===== config.mk =====
export PLATFORM = ihp-sg13g2
export DESIGN_NAME = ysyx_22041207_mem_arb
export DESIGN_NICKNAME = d
export VERILOG_FILES = /design/src/rtl/ysyx_22041207_mem_arb.sv
export SDC_FILE = /design/constraint.sdc
export NUM_CORES = 1
export LEC_CHECK = 0
export ABC_AREA = 1
export BUFFER_PORTS_ARGS = -buffer_cell sg13g2_buf_2
export CAP_MARGIN = 20
export CORE_MARGIN = 24
export CORE_UTILIZATION = 47
export DETAILED_ROUTE_END_ITERATION = 10
export GPL_TIMING_DRIVEN = 0
export PLACE_DENSITY = 0.89
export REMOVE_ABC_BUFFERS = 1
export SYNTH_ARGS = -nofsm -noshare
export SYNTH_HDL_FRONTEND = slang
export SYNTH_SLANG_ARGS = --single-unit

===== constraint.sdc =====
create_clock -name clk -period 1.09 [get_ports clk]
set_clock_uncertainty 0.1 [all_clocks]
set_input_delay 0.218 -clock clk [delete_from_list [all_inputs] [get_ports clk]]
set_output_delay 0.218 -clock clk [all_outputs]
set_load 0.01 [all_outputs]

===== src/rtl/ysyx_22041207_mem_arb.sv =====
// Shared memory port arbiter between instruction fetch and the load/store unit.
// Define YSYX_22041207_ARB_RR_EN for round-robin arbitration (default: LSU priority).
module ysyx_22041207_mem_arb #(
  parameter int AW = 64,
  parameter int DW = 64
) (
  input  logic            clk,
  input  logic            rst_n,
  input  logic            if_req,
  input  logic [AW-1:0]   if_addr,
  input  logic            if_flush,
  output logic            if_gnt,
  output logic            if_rvalid,
  output logic [DW-1:0]   if_rdata,
  input  logic            lsu_req,
  input  logic            lsu_we,
  input  logic [AW-1:0]   lsu_addr,
  input  logic [DW-1:0]   lsu_wdata,
  input  logic [DW/8-1:0] lsu_wmask,
  output logic            lsu_gnt,
  output logic            lsu_rvalid,
  output logic [DW-1:0]   lsu_rdata,
  output logic            mem_req,
  output logic            mem_we,
  output logic [AW-1:0]   mem_addr,
  output logic [DW-1:0]   mem_wdata,
  output logic [DW/8-1:0] mem_wmask,
  input  logic            mem_ready,
  input  logic            mem_rvalid,
  input  logic [DW-1:0]   mem_rdata,
  output logic            busy
);

  localparam int MW = DW / 8;

  typedef enum logic [1:0] {
    IDLE  = 2'd0,
    ISSUE = 2'd1,
    WAIT  = 2'd2
  } state_e;

  state_e          state_q, state_d;
  logic            own_lsu_q, own_lsu_d;
  logic            drop_q, drop_d;
  logic [AW-1:0]   addr_q, addr_d;
  logic            we_q, we_d;
  logic [DW-1:0]   wdata_q, wdata_d;
  logic [MW-1:0]   wmask_q, wmask_d;
  logic            if_rvalid_q, if_rvalid_d;
  logic            lsu_rvalid_q, lsu_rvalid_d;
  logic [DW-1:0]   if_rdata_q, if_rdata_d;
  logic [DW-1:0]   lsu_rdata_q, lsu_rdata_d;

  logic            sel_lsu;
  logic            sel_if;
  logic            idle;
  logic            drop_now;

`ifdef YSYX_22041207_ARB_RR_EN
  logic            last_lsu_q, last_lsu_d;

  // On contention the side not granted last time wins.
  assign sel_lsu = lsu_req & ~(if_req & last_lsu_q);

  always_comb begin
    last_lsu_d = last_lsu_q;
    if (lsu_gnt) last_lsu_d = 1'b1;
    else if (if_gnt) last_lsu_d = 1'b0;
  end

  always_ff @(posedge clk) begin
    if (!rst_n) last_lsu_q <= 1'b1;
    else        last_lsu_q <= last_lsu_d;
  end
`else
  assign sel_lsu = lsu_req;
`endif

  assign sel_if  = if_req & ~sel_lsu;
  assign idle    = (state_q == IDLE);
  // Grants are suppressed while reset is held so nothing leaks out.
  assign if_gnt  = rst_n & idle & sel_if;
  assign lsu_gnt = rst_n & idle & sel_lsu;

  assign drop_now = drop_q | (if_flush & ~own_lsu_q);

  always_comb begin
    state_d      = state_q;
    own_lsu_d    = own_lsu_q;
    drop_d       = 1'b0;
    addr_d       = addr_q;
    we_d         = we_q;
    wdata_d      = wdata_q;
    wmask_d      = wmask_q;
    if_rvalid_d  = 1'b0;
    lsu_rvalid_d = 1'b0;
    if_rdata_d   = if_rdata_q;
    lsu_rdata_d  = lsu_rdata_q;
    unique case (state_q)
      IDLE: begin
        if (lsu_gnt) begin
          own_lsu_d = 1'b1;
          addr_d    = lsu_addr;
          we_d      = lsu_we;
          wdata_d   = lsu_wdata;
          wmask_d   = lsu_wmask;
          state_d   = ISSUE;
        end else if (if_gnt) begin
          own_lsu_d = 1'b0;
          addr_d    = if_addr;
          we_d      = 1'b0;
          wdata_d   = '0;
          wmask_d   = '0;
          state_d   = ISSUE;
        end
      end
      ISSUE: begin
        drop_d = drop_now;
        if (mem_ready) state_d = WAIT;
      end
      WAIT: begin
        drop_d = drop_now;
        if (mem_rvalid) begin
          state_d = IDLE;
          drop_d  = 1'b0;
          if (own_lsu_q) begin
            lsu_rvalid_d = 1'b1;
            lsu_rdata_d  = we_q ? '0 : mem_rdata;
          end else if (!drop_now) begin
            if_rvalid_d = 1'b1;
            if_rdata_d  = mem_rdata;
          end
        end
      end
      default: state_d = IDLE;
    endcase
  end

  always_ff @(posedge clk) begin
    if (!rst_n) begin
      state_q      <= IDLE;
      own_lsu_q    <= 1'b0;
      drop_q       <= 1'b0;
      addr_q       <= '0;
      we_q         <= 1'b0;
      wdata_q      <= '0;
      wmask_q      <= '0;
      if_rvalid_q  <= 1'b0;
      lsu_rvalid_q <= 1'b0;
      if_rdata_q   <= '0;
      lsu_rdata_q  <= '0;
    end else begin
      state_q      <= state_d;
      own_lsu_q    <= own_lsu_d;
      drop_q       <= drop_d;
      addr_q       <= addr_d;
      we_q         <= we_d;
      wdata_q      <= wdata_d;
      wmask_q      <= wmask_d;
      if_rvalid_q  <= if_rvalid_d;
      lsu_rvalid_q <= lsu_rvalid_d;
      if_rdata_q   <= if_rdata_d;
      lsu_rdata_q  <= lsu_rdata_d;
    end
  end

  assign mem_req    = (state_q == ISSUE);
  assign mem_we     = we_q;
  assign mem_addr   = addr_q;
  assign mem_wdata  = wdata_q;
  assign mem_wmask  = wmask_q;
  assign if_rvalid  = if_rvalid_q;
  assign if_rdata   = if_rdata_q;
  assign lsu_rvalid = lsu_rvalid_q;
  assign lsu_rdata  = lsu_rdata_q;
  assign busy       = ~idle;

endmodule


==> results of run 1 <==
[metrics by stage]
step	util (%)	TNS [ps]	power (mW)	instance area, um2	hold WS, ps
final	80.5	-57210	28.0	42300	17.7
after global routing	80.5	-72090	28.6	42300	5.52
after CTS	76.9	-41770	27.0	40400	0.346
after detailed placement	60.6	-290090	16.7	31800	177
after global placement	57.7	-1300850	16.7	30300	175
after floorplan	-	-558280	15.5	25400	190
[synthesized netlist by cell type, drive strengths merged]
master    n  area (um2)
nand3   130        1180
nor2b    64         581
inv     139         760
nand2   597        4500
and3      1        12.7
tiehi     1        7.26
o21ai    65         590
nor2    134        1150
buf     125        1760
a21oi   141        1280
dfrbpq  271       13300
nor3      6        54.4
[layer usage]
metal	up-vias	track usage [%]	share of wire [%]
Metal3	1717	19.8	34
Metal2	8463	43.6	49
Metal4	53	4.70	17
Metal1	7448	-	-
Metal5	-	0.00443	0.25
[worst max-delay path by stage]
stage / start / end / slack, ps / depth (start not counted)
2_1_floorplan: lsu_req / own_lsu_q / -2650 / 3
3_3_place_gp: rst_n / mem_addr[20] / -5820 / 7
3_5_place_dp: rst_n / mem_wdata[63] / -1730 / 17
4_1_cts: state_q[0] / lsu_gnt / -280 / 7
5_1_grt: state_q[1] / mem_addr[25] / -410 / 12
6_report: state_q[1] / mem_addr[19] / -340 / 12
[final cells by class]
cell class | instances | area, um2 | area share [%]
flip-flops and latches | 271 | 13300 | 31.4
repair buffers | 949 | 13500 | 31.9
inverters | 139 | 791 | 1.87
clock inverters | 1 | 5.44 | 0.0129
clock buffers | 49 | 2030 | 4.80
multi-input cells | 1138 | 10700 | 25.4
tie cells | 271 | 1970 | 4.65
[critical path, stage by stage, from the launching register on]
cell and delay [ps]:
dfrbpq_2 200, buf_1 100, buf_8 90, nor3_2 100, o21ai_1 70, buf_4 110
buf_8 80, buf_16 70, buf_16 80, buf_16 70, nand2_1 30, nand2_1 90
nor2_2 90
[cell families (layout without fill, tap and decap cells)]
group           count (synthesis)  in the layout
compound gates                206            206
buf+inv                       264           1138
flops                         271            271
other cells                     1            271
simple gates                  932            932
[timing repair]
item / CTS / global route
setup buffers: 69 / 34
pin swaps: 89 / 77
hold buffers: 106 / 10
gates resized for setup: 655 / 264
hold endpoints to repair: 106 / 10
setup endpoints to repair: 274 / 273
[power by group through the flow]
| stage | sequential (mW) | combinational [mW] | clock [mW] |
|---|---|---|---|
| after floorplan | 14.3 | 1.19 | 0 |
| after global placement | 14.2 | 2.49 | 0 |
| after detailed placement | 14.2 | 2.41 | 0 |
| after CTS | 14.1 | 3.79 | 9.06 |
| after global routing | 14.2 | 4.75 | 9.65 |
| final | 14.2 | 4.52 | 9.32 |
[flip-flops by register name (all words and copies together), names as in the netlist]
| register | cells |
|---|---|
| if_rdata | 64 |
| lsu_rdata | 64 |
| mem_addr | 64 |
| mem_wdata | 64 |
| mem_wmask | 8 |
| state_q | 2 |
| drop_q | 1 |
| if_rvalid | 1 |
| lsu_rvalid | 1 |
| mem_we | 1 |
| own_lsu_q | 1 |
==> flow_summary.ini, run 1 <==
[yosys]
synth-compound-area-share_pct = 7.45
syn_avg_cell_area_um2 = 15.0
synth-seq-area-share_pct = 52.8
muxShareOfSynthArea_pct = 0
synthSimpleGateAreaFrac_pct = 29.7
yosysWarnings = 1
syn_inst = 1674
synth_xor_area_share_pct = 0
synth_comb_area_leader = simple AND/OR/NAND/NOR gates
netlist_area_um2 = 25200
ys_seq_elements = 271
synth_cell_types = 20

[power]
p_comb_share_pct = 16.1
p_int_mw = 22.2
switching_power_mw = 5.81
clkPwrFrac_pct = 33.3
p_per_area_nw_per_um2 = 663
vdd_drop_max_uv = 13700
swShare_pct = 20.7
p_seq_share_pct = 50.6
leakagePower_nw = 1150

[routing]
wl_um = 109000
metal3_wirelength_um = 36900
first_iter_violations = 2010
drc_errors = 0
wl_metal2_um = 53000
ant_nets = 0
routed-wl-metal4_um = 18900
via_per_inst = 6.27
dr.pass1.iters = 5
routed_wire_length_per_instance_um = 38.7
vias = 17700

[worst_setup_path]
crit_type = reg -> reg
r2r_slack_ps = -340
reg2reg_to = mem_addr[19]
required_ps = 1170
worst_setup_path_end_kind = register
worstPathArrival_ps = 1500
cp_max_fo = 8
r2r_cells = 12
startpoint_type = register
r2r_start = state_q[1]

[cells_and_area]
nets = 3085
final_common_cell = buf_2
antenna_cells = 0
nFillCells = 1693
area_growth_syn_to_layout_pct = 68.0
layout-drive-gt1-share_pct = 44.3
mostFrequentLayoutCells = buf_2, nand2_1, tiehi, dfrbpq_1, nand2_2
finalNonFillerCells = 2818

[run_status]
failed_checks = negative setup slack
status = finished, violations left

[clock_tree]
cts.sinks = 271
cts_htree_levels = 3
clk_pin_slew_worst_paths_ps = 30
insertion_delay_ps = 310
numCtsBuffers = 43
clock_path_buffers = 3
cts-root-buf = buf_8
cts_tree = done

[floorplanning]
nWellTaps = 0
dieWidth_um = 279
placementRows = 60
initial_core_util_pct = 47.9
die_h_um = 279
core_um2 = 52500
die_area_um2 = 78000
ioPinCount = 543

[timing]
finalHoldViolations = 0
min_period_over_period_pct = 131
slew_headroom_pct = 88.2
maxSlewViolCount = 0
tightest_slew_ps = 296
worst_slack_ps = -335
min_period_ps = 1430
drv_fanout = 0
rsz0062_at_grt = yes
fmax_mhz = 702
setup-violations-final = 274

[worst_hold_path]
worstHoldPathCells = 3
min_to = lsu_rdata[31]
hp-class = in -> reg
worstHoldStart = mem_rdata[31]

[placement]
port_buffers = 542
place_congestion = 0.594
dp.cells = 2569
dp_slack_ps = -1730
hpwl_um = 63000

[grt]
globalRouteOverflowTotal = 0
grt_max_degree = 9
grt_usage_pct = 16.2
antenna_found_initial = 0
grt_pass1_vias = 16100
grt_pass1_wl_um = 140000

[job]
drv_cap = 0
Note: power is estimated with default switching activity, not from simulation.
==> inputs of run 2 (changes only) <==
Settings changed: CORE_UTILIZATION 47 to 34, PLACE_DENSITY 0.89 to 0.7.
==> flow_summary.ini, run 2 (synthesized netlist as in run 1, its figures left out) <==
[run_status]
status = finished, violations left
failed_checks = negative setup slack

[clock_tree]
cts-root-buf = buf_8
cts_tree = done
cts.sinks = 271
clock_path_buffers = 3
cts_htree_levels = 3
clk_pin_slew_worst_paths_ps = 30
numCtsBuffers = 43
insertion_delay_ps = 320

[timing]
min_period_ps = 1360
rsz0062_at_grt = yes
worst_slack_ps = -273
fmax_mhz = 734
tightest_slew_ps = 208
finalHoldViolations = 0
maxSlewViolCount = 0
min_period_over_period_pct = 125
setup-violations-final = 266
slew_headroom_pct = 91.7
drv_fanout = 0

[routing]
dr.pass1.iters = 5
routed_wire_length_per_instance_um = 30.2
first_iter_violations = 1092
ant_nets = 0
vias = 15000
wl_um = 84400
via_per_inst = 5.38
drc_errors = 0

[grt]
grt_pass1_vias = 15000
grt_max_degree = 9
globalRouteOverflowTotal = 0
antenna_found_initial = 0
grt_pass1_wl_um = 120000
grt_usage_pct = 10.4

[cells_and_area]
finalNonFillerCells = 2792
postLayoutCellArea_um2 = 39400
multi_input_area_um2 = 9610
nFillCells = 3896
regArea_um2 = 13300
layout-drive-gt1-share_pct = 33.1
area_growth_syn_to_layout_pct = 56.4
nets = 3059
antenna_cells = 0
final_common_cell = buf_2
mostFrequentLayoutCells = buf_2, nand2_1, tiehi, dfrbpq_1, dlygate4sd3_1

[worst_setup_path]
critPathMaxStageDelay_ps = 190
crit_path_top_delay_cell = dfrbpq_2
cp_cell_sequence = nor2_2 -> nand2_2 -> nor2_2 -> buf_8 -> buf_16 -> buf_16 -> buf_16
crit_top_cell = buf_16
crit_type = reg -> out
cp_max_fo = 4
startpoint_type = register
worst_setup_path_end_kind = output pin
required_ps = 770
worstPathArrival_ps = 1050
r2r_slack_ps = -270

[power]
vdd_drop_max_uv = 27700
finalPower_mw = 26.8
p_per_area_nw_per_um2 = 680
leakagePower_nw = 2460

[floorplanning]
die_area_um2 = 102000
core_um2 = 72900
nWellTaps = 0
ioPinCount = 543
initial_core_util_pct = 34.5
die_h_um = 320
placementRows = 71
dieWidth_um = 320

[placement]
port_buffers = 542
post_dp_cell_area_um2 = 31800
place_congestion = 0.595
dp.cells = 2566
hpwl_um = 64500

[worst_hold_path]
hp-class = in -> reg

[job]
drv_cap = 0
run 2: cell count changes in the layout (fill, tap and decap cells not counted), sizes merged:
cell,change
dlygate4sd3,+22
buf,-48
run 2: power by group:
part	switching [mW]	internal, mW
clock	3.19	5.92
sequential	0.136	14.0
combinational	1.73	1.79
total	5.06	21.7
run 2: area by class of cell:
class	count	share of cell area, %
sequential	271	33.7
clock inverter	1	0.0138
multi-input combinational	1138	24.4
timing repair buffer	923	29.7
tie	271	5.00
inverter	139	1.97
clock buffer	49	5.15
run 2: path summary, 6_finish.rpt:
path	startpoint	endpoint	depth (start not counted)
min	lsu_addr[28]	mem_addr[28]	4
min reg2reg	lsu_rdata[62]	lsu_rdata[62]	2
max reg2reg	state_q[1]	mem_addr[31]	11
max	state_q[1]	lsu_gnt	7
run 2: metrics by stage:
step | hold WS (ps) | TNS [ps] | utilization, % | setup WS (ps)
2_1_floorplan | 190 | -558280 | - | -2650
3_3_place_gp | 174 | -1364140 | 41.5 | -6120
3_5_place_dp | 177 | -309740 | 43.6 | -1770
4_1_cts | 1.43 | -41300 | 53.2 | -343
5_1_grt | 2.79 | -64320 | 54.0 | -362
6_report | 45.1 | -40780 | 54.0 | -273
run 2: what timing repair did:
| item | in CTS | in global routing |
|---|---|---|
| hold endpoints to repair | 137 | 1 |
| setup buffers | 39 | 9 |
| hold buffers | 137 | 1 |
| pin swaps | 18 | 17 |
| resized for setup | 405 | 77 |
| endpoints found under the setup margin | 275 | 271 |
run 2: critical path: cells and delay by family, from the launching register on:
family,cells,cell delay (ps)
flops,1,190
buf+inv,4,290
simple gates,3,250
run 2: per-layer routing:
metal   vias to the layer above  track usage (%)  routed length, um
Metal3                      632             14.3              31900
Metal1                     7397                -                  -
Metal4                        8            0.806               5800
Metal5                        -                0                 92
Metal2                     6993             28.1              46700
